`config.mk`:
```
export PLATFORM = ihp-sg13g2
export DESIGN_NAME = div_result_bcd_flat
export DESIGN_NICKNAME = d
export VERILOG_FILES = /design/src/rtl/div_result_bcd_pkg.sv /design/src/rtl/div_result_bcd_if.sv /design/src/rtl/div_result_bcd_add3.sv /design/src/rtl/div_result_bcd.sv /design/src/flat_wrapper.sv
export SDC_FILE = /design/constraint.sdc
export NUM_CORES = 1
export LEC_CHECK = 0
export BUFFER_PORTS_ARGS = -buffer_cell sg13g2_buf_1
export CAP_MARGIN = 20
export CORE_MARGIN = 20
export CORE_UTILIZATION = 55
export CTS_BUF_LIST = sg13g2_buf_8 sg13g2_buf_16
export CTS_CLUSTER_SIZE = 4
export DETAILED_ROUTE_END_ITERATION = 6
export GPL_ROUTABILITY_DRIVEN = 0
export GPL_TIMING_DRIVEN = 0
export PLACE_DENSITY = 0.85
export SETUP_SLACK_MARGIN = 0.2
export SLEW_MARGIN = 20
export SYNTH_ARGS = -nofsm -noshare
export SYNTH_HDL_FRONTEND = slang
export SYNTH_HIERARCHICAL = 1
export SYNTH_SLANG_ARGS = --single-unit
```
`constraint.sdc`:
```
create_clock -name clk -period 2.6 [get_ports clk]
set_input_delay 0.39 -clock clk [delete_from_list [all_inputs] [get_ports clk]]
set_output_delay 0.39 -clock clk [all_outputs]
set_load 0.02 [all_outputs]
```
`src/rtl/div_result_bcd_pkg.sv`:
```
// -----------------------------------------------------------------------------
// div_result_bcd_pkg
// Shared definitions for the divider result BCD stage:
//   - state_t    : conversion FSM encoding (IDLE/CONV_Q/CONV_R/HOLD)
//   - BCD_BLANK  : display blank code used for suppressed leading zeros
//   - DEF_*      : default widths (5-bit quotient, 4-bit remainder, 2+2 digits)
//   - add3()     : double-dabble digit correction (d >= 5 ? d + 3 : d)
// -----------------------------------------------------------------------------
package div_result_bcd_pkg;

  typedef enum logic [1:0] {
    S_IDLE   = 2'd0,
    S_CONV_Q = 2'd1,
    S_CONV_R = 2'd2,
    S_HOLD   = 2'd3
  } state_t;

  localparam logic [3:0] BCD_BLANK = 4'hF;

  localparam int DEF_QW = 5;
  localparam int DEF_RW = 4;
  localparam int DEF_QD = 2;
  localparam int DEF_RD = 2;

  // A digit >= 5 would become >= 10 after the following left shift, so it is
  // pre-corrected by 3. Digits never exceed 9, so the result fits in 4 bits.
  function automatic logic [3:0] add3(input logic [3:0] d);
    return (d >= 4'd5) ? (d + 4'd3) : d;
  endfunction

endpackage

```
`src/rtl/div_result_bcd_if.sv`:
```
// -----------------------------------------------------------------------------
// div_result_bcd_if
// Bundles the divider-facing capture inputs and the readout-facing result
// handshake of div_result_bcd.
//   done_in : divider Done level; a rising edge means quo/rem are ready
//   quo     : quotient  [QW-1:0], stable while done_in is high
//   rem     : remainder [RW-1:0], stable while done_in is high
//   ack     : consumer accepts the result when valid & ack at a clock edge
//   valid   : q_bcd/r_bcd hold a complete result
//   q_bcd   : packed BCD quotient  [4*QD-1:0], MS digit high
//   r_bcd   : packed BCD remainder [4*RD-1:0], MS digit high
//   busy    : conversion in progress
//   ovr     : sticky, a Done edge arrived while the stage was not idle
//   state   : conversion FSM state (debug visibility)
// Modports: master = divider + consumer side, slave = the BCD stage.
// -----------------------------------------------------------------------------
interface div_result_bcd_if #(
  parameter int QW = div_result_bcd_pkg::DEF_QW,
  parameter int RW = div_result_bcd_pkg::DEF_RW,
  parameter int QD = div_result_bcd_pkg::DEF_QD,
  parameter int RD = div_result_bcd_pkg::DEF_RD
);

  logic                        done_in;
  logic [QW-1:0]               quo;
  logic [RW-1:0]               rem;
  logic                        ack;
  logic                        valid;
  logic [4*QD-1:0]             q_bcd;
  logic [4*RD-1:0]             r_bcd;
  logic                        busy;
  logic                        ovr;
  div_result_bcd_pkg::state_t  state;

  modport master (
    output done_in, quo, rem, ack,
    input  valid, q_bcd, r_bcd, busy, ovr, state
  );

  modport slave (
    input  done_in, quo, rem, ack,
    output valid, q_bcd, r_bcd, busy, ovr, state
  );

endinterface

```
`src/rtl/div_result_bcd_add3.sv`:
```
// -----------------------------------------------------------------------------
// div_result_bcd_add3
// Combinational double-dabble correction for one BCD digit.
//   d_in  : accumulator digit (0..9)
//   d_out : d_in >= 5 ? d_in + 3 : d_in
// -----------------------------------------------------------------------------
module div_result_bcd_add3
  import div_result_bcd_pkg::*;
(
  input  logic [3:0] d_in,
  output logic [3:0] d_out
);

  assign d_out = add3(d_in);

endmodule

```
`src/rtl/div_result_bcd.sv`:
```
// -----------------------------------------------------------------------------
// div_result_bcd
// Downstream stage of the 5-bit restoring divider. Captures quotient and
// remainder on the rising edge of the divider's Done level, converts each to
// packed BCD with a sequential shift-add-3 engine (one bit per clock, quotient
// first, then remainder), and holds the result for the readout stage.
//
// Ports:
//   clk   : rising-edge clock, shared with the divider
//   rst_n : synchronous active-low reset; wins over every other event
//   bus   : div_result_bcd_if.slave (done_in/quo/rem/ack in;
//           valid/q_bcd/r_bcd/busy/ovr/state out)
//
// Handshake: valid is high exactly while the FSM is in HOLD; a result is
// accepted at a clock edge where valid & ack are both high, and the stage is
// idle from the next cycle. ack while valid is low has no effect. A Done rise
// is only accepted in IDLE; any other rise (including one on the accepting
// edge) sets the sticky ovr flag and is dropped. The next accepted capture
// clears ovr.
//
// Timing: with the Done rise sampled at edge 1, valid is first high after
// edge QW+RW+1 (10 with default widths).
//
// Build option: define DIV_BCD_ZERO_BLANK_EN to output leading zero digits of
// q_bcd/r_bcd as the blank code 4'hF (the least significant digit is never
// blanked). Without it all digits are output as computed.
// -----------------------------------------------------------------------------
module div_result_bcd
  import div_result_bcd_pkg::*;
#(
  parameter int QW = DEF_QW,
  parameter int RW = DEF_RW,
  parameter int QD = DEF_QD,
  parameter int RD = DEF_RD
) (
  input  logic           clk,
  input  logic           rst_n,
  div_result_bcd_if.slave bus
);

  // One accumulator sized for the wider of the two conversions is reused.
  localparam int ND = (QD > RD) ? QD : RD;
  localparam int AW = 4 * ND;
  localparam int SW = (QW > RW) ? QW : RW;
  localparam int CW = (SW > 1) ? $clog2(SW) : 1;

  state_t          state;
  state_t          state_nxt;
  logic            done_d;
  logic            rise;
  logic [QW-1:0]   q_sr;
  logic [RW-1:0]   r_sr;
  logic [CW-1:0]   cnt;
  logic [AW-1:0]   acc;
  logic [AW-1:0]   adj;
  logic [AW-1:0]   acc_next;
  logic            bit_in;
  logic [4*QD-1:0] q_tmp;
  logic [4*QD-1:0] q_fmt;
  logic [4*RD-1:0] r_fmt;
  logic [4*QD-1:0] q_bcd_r;
  logic [4*RD-1:0] r_bcd_r;
  logic            ovr_r;
  logic            unused_bits;

  assign rise = bus.done_in & ~done_d;

  // ---------------------------------------------------------------------------
  // Double-dabble datapath: correct every digit, then shift in the next bit.
  // The corrected MS bit is shifted out; it is always 0 for legal widths.
  // ---------------------------------------------------------------------------
  for (genvar i = 0; i < ND; i++) begin : g_dig
    div_result_bcd_add3 u_add3 (
      .d_in  (acc[4*i +: 4]),
      .d_out (adj[4*i +: 4])
    );
  end

  assign bit_in      = (state == S_CONV_Q) ? q_sr[QW-1] : r_sr[RW-1];
  assign acc_next    = {adj[AW-2:0], bit_in};
  assign unused_bits = ^{adj[AW-1], acc_next};

  // ---------------------------------------------------------------------------
  // Output digit formatting, applied once when the result is registered so the
  // reset value of q_bcd/r_bcd stays all-zero in both builds.
  // ---------------------------------------------------------------------------
  always_comb begin
    q_fmt = q_tmp;
`ifdef DIV_BCD_ZERO_BLANK_EN
    begin : q_blank
      logic q_lead;
      q_lead = 1'b1;
      for (int i = QD - 1; i > 0; i--) begin
        if (q_lead && (q_tmp[4*i +: 4] == 4'd0)) begin
          q_fmt[4*i +: 4] = BCD_BLANK;
        end else begin
          q_lead = 1'b0;
        end
      end
    end
`endif
  end

  always_comb begin
    r_fmt = acc_next[4*RD-1:0];
`ifdef DIV_BCD_ZERO_BLANK_EN
    begin : r_blank
      logic r_lead;
      r_lead = 1'b1;
      for (int i = RD - 1; i > 0; i--) begin
        if (r_lead && (acc_next[4*i +: 4] == 4'd0)) begin
          r_fmt[4*i +: 4] = BCD_BLANK;
        end else begin
          r_lead = 1'b0;
        end
      end
    end
`endif
  end

  // ---------------------------------------------------------------------------
  // FSM: state register
  // ---------------------------------------------------------------------------
  always_ff @(posedge clk) begin
    if (!rst_n) begin
      state <= S_IDLE;
    end else begin
      state <= state_nxt;
    end
  end

  // ---------------------------------------------------------------------------
  // FSM: next state
  // ---------------------------------------------------------------------------
  always_comb begin
    state_nxt = state;
    case (state)
      S_IDLE:   if (rise)        state_nxt = S_CONV_Q;
      S_CONV_Q: if (cnt == '0)   state_nxt = S_CONV_R;
      S_CONV_R: if (cnt == '0)   state_nxt = S_HOLD;
      S_HOLD:   if (bus.ack)     state_nxt = S_IDLE;
      default:                   state_nxt = S_IDLE;
    endcase
  end

  // ---------------------------------------------------------------------------
  // FSM: outputs
  // ---------------------------------------------------------------------------
  always_comb begin
    bus.valid = (state == S_HOLD);
    bus.busy  = (state == S_CONV_Q) || (state == S_CONV_R);
    bus.state = state;
  end

  assign bus.q_bcd = q_bcd_r;
  assign bus.r_bcd = r_bcd_r;
  assign bus.ovr   = ovr_r;

  // ---------------------------------------------------------------------------
  // Datapath registers
  // ---------------------------------------------------------------------------
  always_ff @(posedge clk) begin
    if (!rst_n) begin
      done_d  <= 1'b0;
      q_sr    <= '0;
      r_sr    <= '0;
      cnt     <= '0;
      acc     <= '0;
      q_tmp   <= '0;
      q_bcd_r <= '0;
      r_bcd_r <= '0;
      ovr_r   <= 1'b0;
    end else begin
      done_d <= bus.done_in;

      case (state)
        S_IDLE: begin
          if (rise) begin
            q_sr  <= bus.quo;
            r_sr  <= bus.rem;
            acc   <= '0;
            ovr_r <= 1'b0;
            cnt   <= CW'(QW - 1);
          end
        end
        S_CONV_Q: begin
          acc  <= acc_next;
          q_sr <= q_sr << 1;
          cnt  <= cnt - 1'b1;
          if (cnt == '0) begin
            // Park the quotient digits so the accumulator can be reused.
            q_tmp <= acc_next[4*QD-1:0];
            acc   <= '0;
            cnt   <= CW'(RW - 1);
          end
        end
        S_CONV_R: begin
          acc  <= acc_next;
          r_sr <= r_sr << 1;
          cnt  <= cnt - 1'b1;
          if (cnt == '0) begin
            // Outputs change only here, so a previous result stays visible
            // for the whole conversion.
            q_bcd_r <= q_fmt;
            r_bcd_r <= r_fmt;
          end
        end
        default: ;
      endcase

      // A rise outside IDLE is dropped; the in-flight result is untouched.
      if (rise && (state != S_IDLE)) begin
        ovr_r <= 1'b1;
      end
    end
  end

endmodule

```
`src/flat_wrapper.sv`:
```
// flat-port wrapper written by rule: the top's interface ports become plain ports
module div_result_bcd_flat import div_result_bcd_pkg::*;
#(
  parameter int QW = DEF_QW,
  parameter int RW = DEF_RW,
  parameter int QD = DEF_QD,
  parameter int RD = DEF_RD
)
  (clk, rst_n, bus_done_in, bus_quo, bus_rem, bus_ack, bus_valid, bus_q_bcd, bus_r_bcd, bus_busy, bus_ovr, bus_state);
  div_result_bcd_if #(.QW(QW), .RW(RW), .QD(QD), .RD(RD)) bus_i ();
  input  logic clk;
  input  logic rst_n;
  input wire logic [$bits(bus_i.done_in)-1:0] bus_done_in;
  input wire logic [$bits(bus_i.quo)-1:0] bus_quo;
  input wire logic [$bits(bus_i.rem)-1:0] bus_rem;
  input wire logic [$bits(bus_i.ack)-1:0] bus_ack;
  output wire logic [$bits(bus_i.valid)-1:0] bus_valid;
  output wire logic [$bits(bus_i.q_bcd)-1:0] bus_q_bcd;
  output wire logic [$bits(bus_i.r_bcd)-1:0] bus_r_bcd;
  output wire logic [$bits(bus_i.busy)-1:0] bus_busy;
  output wire logic [$bits(bus_i.ovr)-1:0] bus_ovr;
  output wire logic [$bits(bus_i.state)-1:0] bus_state;
  assign bus_i.done_in = bus_done_in;
  assign bus_i.quo = bus_quo;
  assign bus_i.rem = bus_rem;
  assign bus_i.ack = bus_ack;
  assign bus_valid = bus_i.valid;
  assign bus_q_bcd = bus_i.q_bcd;
  assign bus_r_bcd = bus_i.r_bcd;
  assign bus_busy = bus_i.busy;
  assign bus_ovr = bus_i.ovr;
  assign bus_state = bus_i.state;
  div_result_bcd #(.QW(QW), .RW(RW), .QD(QD), .RD(RD)) u_core (.clk(clk), .rst_n(rst_n), .bus(bus_i));
endmodule
```
==> results of run 1 <==
==> per-layer routing <==
layer / wire length, um / vias to the layer above / global-route usage [%] / share of wire, %
Metal1: - / 1164 / - / -
Metal2: 5070 / 993 / 19.9 / 56
Metal3: 3660 / 58 / 10.5 / 41
Metal4: 242 / 0 / 0.0810 / 2.7
Metal5: 0 / - / 0 / 0
==> registers in the layout (all words and copies together) (netlist names) <==
register,count
u_core/r_sr,4
u_core/q_fmt,8
u_core/bus.ovr,1
u_core/bus.r_bcd,8
u_core/bus.q_bcd,8
u_core/q_sr,5
u_core/cnt,3
u_core/done_d,1
u_core/bus.state,2
u_core/acc,8
==> worst max-delay path: cells and delay by family, from the launching register on <==
kind,cells,cell delay (ns)
buf+inv,5,0.78
flops,1,0.24
simple gates,2,0.33
==> stage by stage <==
stage | power [uW] | util (%) | hold WS [ns]
finish | 2080 | 70.0 | 0.290
global route | 2160 | 70.0 | 0.309
CTS | 2090 | 70.0 | 0.295
detailed placement | 1650 | 67.3 | 0.287
global placement | 1600 | 65.7 | 0.284
floorplan | 1510 | - | 0.277
==> layout by cell type, fill, tap and decap left out <==
| cell type | instances |
|---|---|
| sg13g2_a21o_1 | 3 |
| sg13g2_mux2_1 | 13 |
| sg13g2_o21ai_1 | 6 |
| sg13g2_inv_1 | 5 |
| sg13g2_buf_1 | 56 |
| sg13g2_tiehi | 48 |
| sg13g2_nor2b_1 | 8 |
| sg13g2_mux2_2 | 2 |
| sg13g2_xnor2_1 | 1 |
| sg13g2_nand2_1 | 40 |
| sg13g2_dfrbpq_1 | 48 |
| sg13g2_xor2_1 | 1 |
| sg13g2_buf_2 | 2 |
| sg13g2_or2_1 | 1 |
| sg13g2_or2_2 | 2 |
| sg13g2_a21oi_1 | 46 |
| sg13g2_nand2b_2 | 1 |
| sg13g2_nor3_1 | 2 |
| sg13g2_inv_2 | 1 |
| sg13g2_nor4_1 | 1 |
| sg13g2_nor2b_2 | 3 |
| sg13g2_buf_8 | 15 |
| sg13g2_nor3_2 | 1 |
| sg13g2_nand3_1 | 25 |
| sg13g2_nand2_2 | 2 |
| sg13g2_nand2b_1 | 12 |
| sg13g2_and2_1 | 12 |
| sg13g2_a21oi_2 | 1 |
| sg13g2_buf_4 | 2 |
| sg13g2_a22oi_1 | 4 |
| sg13g2_nor2_1 | 8 |
| sg13g2_a221oi_1 | 10 |
==> final timing paths <==
kind              cells past startpoint           startpoint             endpoint
setup / recovery                      7  u_core/bus.state[1]             bus_busy
hold / removal                        2  u_core/bus.r_bcd[5]  u_core/bus.r_bcd[5]
setup reg to reg                      7  u_core/bus.state[1]  u_core/bus.q_bcd[2]
hold reg to reg                       2  u_core/bus.r_bcd[5]  u_core/bus.r_bcd[5]
==> cell type report <==
cell class | count | area (um^2)
Fill cell | 418 | 2400
Timing Repair Buffer | 50 | 363
Multi-Input combinational cell | 205 | 2030
Tie cell | 48 | 348
Clock buffer | 9 | 212
Sequential cell | 48 | 2350
Inverter | 6 | 34.5
Buffer | 16 | 232
==> power by group through the flow <==
stage	logic, uW	registers [uW]	clock network, uW
2_1_floorplan	382	1130	0
3_3_place_gp	470	1130	0
3_5_place_dp	515	1130	0
4_1_cts	519	1120	445
5_1_grt	567	1130	469
6_report	524	1120	434
==> Implementation_results.wiki, run 1 <==
{| class="wikitable"
! Metric !! Value
|-
| Number of vias per cell after detailed routing || 5.80
|-
| Critical path required time || 2.21 ns
|-
| FF-to-FF setup slack || 1.13 ns
|-
| Overall routed net length || 8970 um
|-
| Startpoint class of the critical path || flop
|-
| Number of antenna violations at the first check in global routing || 0
|-
| Sequential group share of total power || 54.0%
|-
| Layout area overhead || 19.7%
|-
| Maximum fanout count along the critical path || 8
|-
| Static leakage || 0.172 uW
|-
| CTS resizes || 0
|-
| Via count of the first global-routing pass || 2228
|-
| Final Hold Vio Count || 0
|-
| Max-capacitance violation count || 0
|-
| Post-Synthesis Mean Instance Area || 16.9 um^2
|-
| Boundary Pins || 34
|-
| Slew HR || 89.4%
|-
| Clock Root Buffer || sg13g2_buf_8
|-
| Critical Path Sink Type || output port
|-
| Average routed wire per standard cell || 23.5 um
|-
| Min-delay worst type || flop to flop
|-
| Sw frac || 24.3%
|-
| Cells after synthesis || 276
|-
| Initial core utilization || 58.5%
|-
| ANT cells || 0
|-
| Remaining DRCs || 0
|-
| H-tree depth reported by CTS || 3
|-
| Final max-slew violation count || 0
|-
| Maximum cell stage delay along the critical path || 0.24 ns
|-
| Final setup violation count || 0
|-
| Standard-cell rows || 23
|-
| Proportion of layout cells with a drive suffix above 1 || 8.38%
|-
| Number of standard cells in the layout, taps in and fillers out || 382
|-
| Core ar. || 0.00797 mm^2
|-
| Starting DRT DRC Count || 141
|-
| Maximum number of pins on one net before global-route repair || 9
|-
| Post-route minimum period || 1.91 ns
|-
| Initial DRT Pass Iterations || 4
|-
| Cell-by-cell listing of the critical path || nor2b_1, buf_8, buf_1, buf_8, buf_1, or2_1, buf_1
|-
| Power density over cell area || 374 mW/mm^2
|-
| Setup repair after global routing missed its margin || no
|-
| Number of warnings reported in the yosys synthesis log || 6
|-
| Switching Power || 507 uW
|-
| Number of tap cells added at floorplan || 0
|-
| Total die area || 0.0174 mm^2
|-
| Internal portion of total power || 1580 uW
|-
| Combinational power share || 25.2%
|-
| Slowest stage cell on the critical path || sg13g2_dfrbpq_1
|-
| Post-DP HPWL || 6950 um
|-
| Largest clock skew in the final design || 0.00397 ns
|-
| Num Clock Sinks || 48
|-
| Run status || finished clean
|-
| Overall die width || 132 um
|-
| Post-placement cell count || 373
|-
| Wire length of the first global-routing pass || 14300 um
|-
| Final setup margin || 0.688 ns
|-
| Gr ovfl total || 0
|-
| Post-CTS setup-driven buffer insertion count || 0
|-
| Number of I/O port buffers || 33
|-
| Measured slew at the worst slew-check pin || 0.266 ns
|-
| Power share of the clock group || 20.9%
|-
| Count of antenna-violating nets left after detailed routing || 0
|-
| Maximum vdd drop || 0.00318 V
|-
| Hold buffer count at cts || 0
|-
| Vertical die dimension || 132 um
|-
| Critical path arrival || 1.52 ns
|-
| Placed cell area || 0.00536 mm^2
|-
| Latest clock arrival within the worst-skew pair || 0.18 ns
|-
| Worst-path clk slew || 0.03 ns
|-
| Final Cell Area || 0.00558 mm^2
|-
| All-layer global routing usage || 7.32%
|-
| TritonCTS clock tree || built
|-
| Number of buffers created by CTS || 9
|-
| Setup Slack @ Placement || 0.880 ns
|-
| Max clock buf depth || 2
|-
| Total number of vias || 2215
|-
| Total Neg Setup Slack || 0 ns
|-
| Fmax || 0.523 GHz
|-
| Pins over their fanout limit || 0
|-
| Final layout net count || 397
|-
| Ratio of final minimum period to clock period || 73.5%
|-
| Critical setup path kind || flop to output port
|-
| Total standard cell area after synthesis || 0.00466 mm^2
|-
| Most numerous cell on the critical path || sg13g2_buf_1
|}
Power figures use the tool's default switching activity.
==> inputs of run 2 (changes only) <==
--- a/config.mk
+++ b/config.mk
@@ -8,13 +8,13 @@
 export BUFFER_PORTS_ARGS = -buffer_cell sg13g2_buf_1
 export CAP_MARGIN = 20
 export CORE_MARGIN = 20
-export CORE_UTILIZATION = 55
+export CORE_UTILIZATION = 52
 export CTS_BUF_LIST = sg13g2_buf_8 sg13g2_buf_16
 export CTS_CLUSTER_SIZE = 4
 export DETAILED_ROUTE_END_ITERATION = 6
 export GPL_ROUTABILITY_DRIVEN = 0
 export GPL_TIMING_DRIVEN = 0
-export PLACE_DENSITY = 0.85
+export PLACE_DENSITY = 0.84
 export SETUP_SLACK_MARGIN = 0.2
 export SLEW_MARGIN = 20
 export SYNTH_ARGS = -nofsm -noshare
==> constraint.sdc (replaced) <==
create_clock -name clk -period 1.7 [get_ports clk]
set_input_delay 0.255 -clock clk [delete_from_list [all_inputs] [get_ports clk]]
set_output_delay 0.255 -clock clk [all_outputs]
set_load 0.02 [all_outputs]
==> Implementation_results.wiki, run 2 (synthesized netlist as in run 1, its figures left out) <==
{| class="wikitable"
! Metric !! Value
|-
| Run status || finished clean (unchanged)
|-
| Startpoint of the most critical setup path || u_core/bus.state[1] (unchanged)
|-
| Maximum fanout count along the critical path || 8 (unchanged)
|-
| Critical path arrival || 1.14 ns (was 1.52 ns)
|-
| Number of antenna violations at the first check in global routing || 0 (unchanged)
|-
| Routed wire length on Metal3 || 3580 um (was 3660 um)
|-
| Number of tap cells added at floorplan || 0 (unchanged)
|-
| Total Neg Setup Slack || 0 ns (unchanged)
|-
| Num Clock Sinks || 48 (unchanged)
|-
| Power density over cell area || 570 mW/mm^2 (was 374 mW/mm^2)
|-
| Latest clock arrival within the worst-skew pair || 0.17 ns (was 0.18 ns)
|-
| Hold buffer count at cts || 0 (unchanged)
|-
| Core ar. || 0.00853 mm^2 (was 0.00797 mm^2)
|-
| Reg2reg end || u_core/q_fmt[4] (was u_core/bus.q_bcd[2])
|-
| Clock Root Buffer || sg13g2_buf_8 (unchanged)
|-
| Initial DRT Pass Iterations || 4 (unchanged)
|-
| Number of vias per cell after detailed routing || 5.69 (was 5.80)
|-
| Final setup margin || 0.301 ns (was 0.688 ns)
|-
| Ratio of final minimum period to clock period || 82.3%
|-
| Max-capacitance violation count || 0 (unchanged)
|-
| Overall routed net length || 8510 um (was 8970 um)
|-
| Final Hold Vio Count || 0 (unchanged)
|-
| TritonCTS clock tree || built (unchanged)
|-
| Worst-path clk slew || 0.03 ns (about the same)
|-
| Largest clock skew in the final design || 0.00309 ns (was 0.00397 ns)
|-
| Final setup violation count || 0 (unchanged)
|-
| Routed wire length on Metal4 || 336 um (was 242 um)
|-
| Post-DP HPWL || 6630 um (was 6950 um)
|-
| Layout area overhead || 20.3% (was 19.7%)
|-
| Cell depth of the worst flop-to-flop path || 7 (unchanged)
|-
| Min-delay worst type || input pin to flop (was flop to flop)
|-
| Maximum vdd drop || 0.00553 V (was 0.00318 V)
|-
| Startpoint class of the critical path || flop (unchanged)
|-
| Critical Path Sink Type || output port (unchanged)
|-
| Starting DRT DRC Count || 127 (was 141)
|-
| Final max-slew violation count || 0 (unchanged)
|-
| Length of routed wiring on Metal2 || 4590 um (was 5070 um)
|-
| Termination of the worst setup path || bus_busy (unchanged)
|-
| Setup repair after global routing missed its margin || no (unchanged)
|-
| Number of I/O port buffers || 33 (unchanged)
|-
| Vertical die dimension || 135 um (was 132 um)
|-
| Pins over their fanout limit || 0 (unchanged)
|-
| Critical path required time || 1.44 ns (was 2.21 ns)
|-
| Average routed wire per standard cell || 22.1 um (was 23.5 um)
|-
| Reg-to-reg startpoint || u_core/cnt[0] (was u_core/bus.state[1])
|-
| Gr ovfl total || 0 (unchanged)
|-
| Via count of the first global-routing pass || 2202 (was 2228)
|-
| Total die area || 0.0181 mm^2 (was 0.0174 mm^2)
|-
| Max clock buf depth || 2 (unchanged)
|-
| Boundary Pins || 34 (unchanged)
|-
| Measured slew at the worst slew-check pin || 0.246 ns (was 0.266 ns)
|-
| FF-to-FF setup slack || 0.37 ns (was 1.13 ns)
|-
| Commonest non-fill, non-tap cells in the layout || sg13g2_buf_1 (55), sg13g2_tiehi (48), sg13g2_dfrbpq_1 (47) (was sg13g2_buf_1 (56), sg13g2_dfrbpq_1 (48), sg13g2_tiehi (48))
|-
| ANT cells || 0 (unchanged)
|-
| All-layer global routing usage || 6.94% (was 7.32%)
|-
| Remaining DRCs || 0 (unchanged)
|-
| Total number of vias || 2184 (was 2215)
|-
| Count of antenna-violating nets left after detailed routing || 0 (unchanged)
|-
| Static leakage || 0.211 uW (was 0.172 uW)
|-
| H-tree depth reported by CTS || 3 (unchanged)
|-
| Most common cell after layout, fill and taps aside || sg13g2_buf_1 (unchanged)
|-
| Maximum number of pins on one net before global-route repair || 9 (unchanged)
|-
| Post-route minimum period || 1.40 ns
|-
| Overall die width || 135 um (was 132 um)
|-
| Slew HR || 90.2% (was 89.4%)
|-
| Initial core utilization || 54.6% (was 58.5%)
|-
| Proportion of layout cells with a drive suffix above 1 || 9.64% (was 8.38%)
|-
| Number of buffers created by CTS || 9 (unchanged)
|-
| Setup Slack @ Placement || 0.134 ns (was 0.880 ns)
|-
| Wire length of the first global-routing pass || 14100 um (was 14300 um)
|-
| Critical setup path kind || flop to output port (unchanged)
|-
| Final layout net count || 399 (was 397)
|-
| Fmax || 0.715 GHz
|-
| Standard-cell rows || 24 (was 23)
|}
[run 2: worst min path at each step]
stage | startpoint | end | slack [ns] | depth (start not counted)
after floorplan | u_core/q_sr[1] | u_core/q_sr[1] | 0.28 | 2
after global placement | u_core/bus.r_bcd[2] | u_core/bus.r_bcd[2] | 0.29 | 2
after detailed placement | u_core/bus.q_bcd[3] | u_core/bus.q_bcd[3] | 0.29 | 2
after CTS | bus_done_in | u_core/done_d | 0.26 | 2
after global routing | bus_done_in | u_core/done_d | 0.25 | 2
final | bus_done_in | u_core/done_d | 0.26 | 2
[run 2: where the power goes]
group / internal, uW / switching, uW
clock: 389 / 273
sequential: 1650 / 65.2
combinational: 379 / 432
total: 2420 / 770
[run 2: stage by stage]
stage | std cells | hold slack [ns] | cell area, um^2 | total power [uW] | utilization (%)
floorplan | 323 | 0.277 | 5000 | 2310 | -
global placement | 356 | 0.285 | 5240 | 2440 | 61.4
detailed placement | 373 | 0.290 | 5360 | 2530 | 62.8
CTS | 383 | 0.255 | 5600 | 3200 | 65.6
global route | 384 | 0.251 | 5610 | 3340 | 65.7
finish | 384 | 0.264 | 5610 | 3190 | 65.7
[run 2: cell type report]
cell class | count | area (um^2)
fill | 436 | 2930
sequential | 48 | 2350
multi-input combinational | 205 | 2040
timing repair buffer | 52 | 388
tie | 48 | 348
buffer | 16 | 232
clock buffer | 9 | 212
inverter | 6 | 34.5
[run 2: per-layer routing]
layer / GRT usage (%) / share of wire [%] / vias to the layer above
Metal1: - / - / 1176
Metal2: 18.8 / 54 / 950
Metal3: 10.0 / 42 / 58
Metal4: 0 / 4.0 / 0
Metal5: 0 / 0 / -
[run 2: repair_timing]
item                                    in CTS  in global routing
setup buffers                                1                  1
gates resized for setup                      4                  2
endpoints found under the setup margin       1                 14
[run 2: critical path, stage by stage, from the launching register on]
cell             delay (ns)
sg13g2_dfrbpq_2        0.21
sg13g2_nor2b_2         0.13
sg13g2_buf_8           0.09
sg13g2_buf_4           0.12
sg13g2_buf_8           0.09
sg13g2_buf_2           0.11
sg13g2_or2_1           0.09
sg13g2_buf_1           0.12
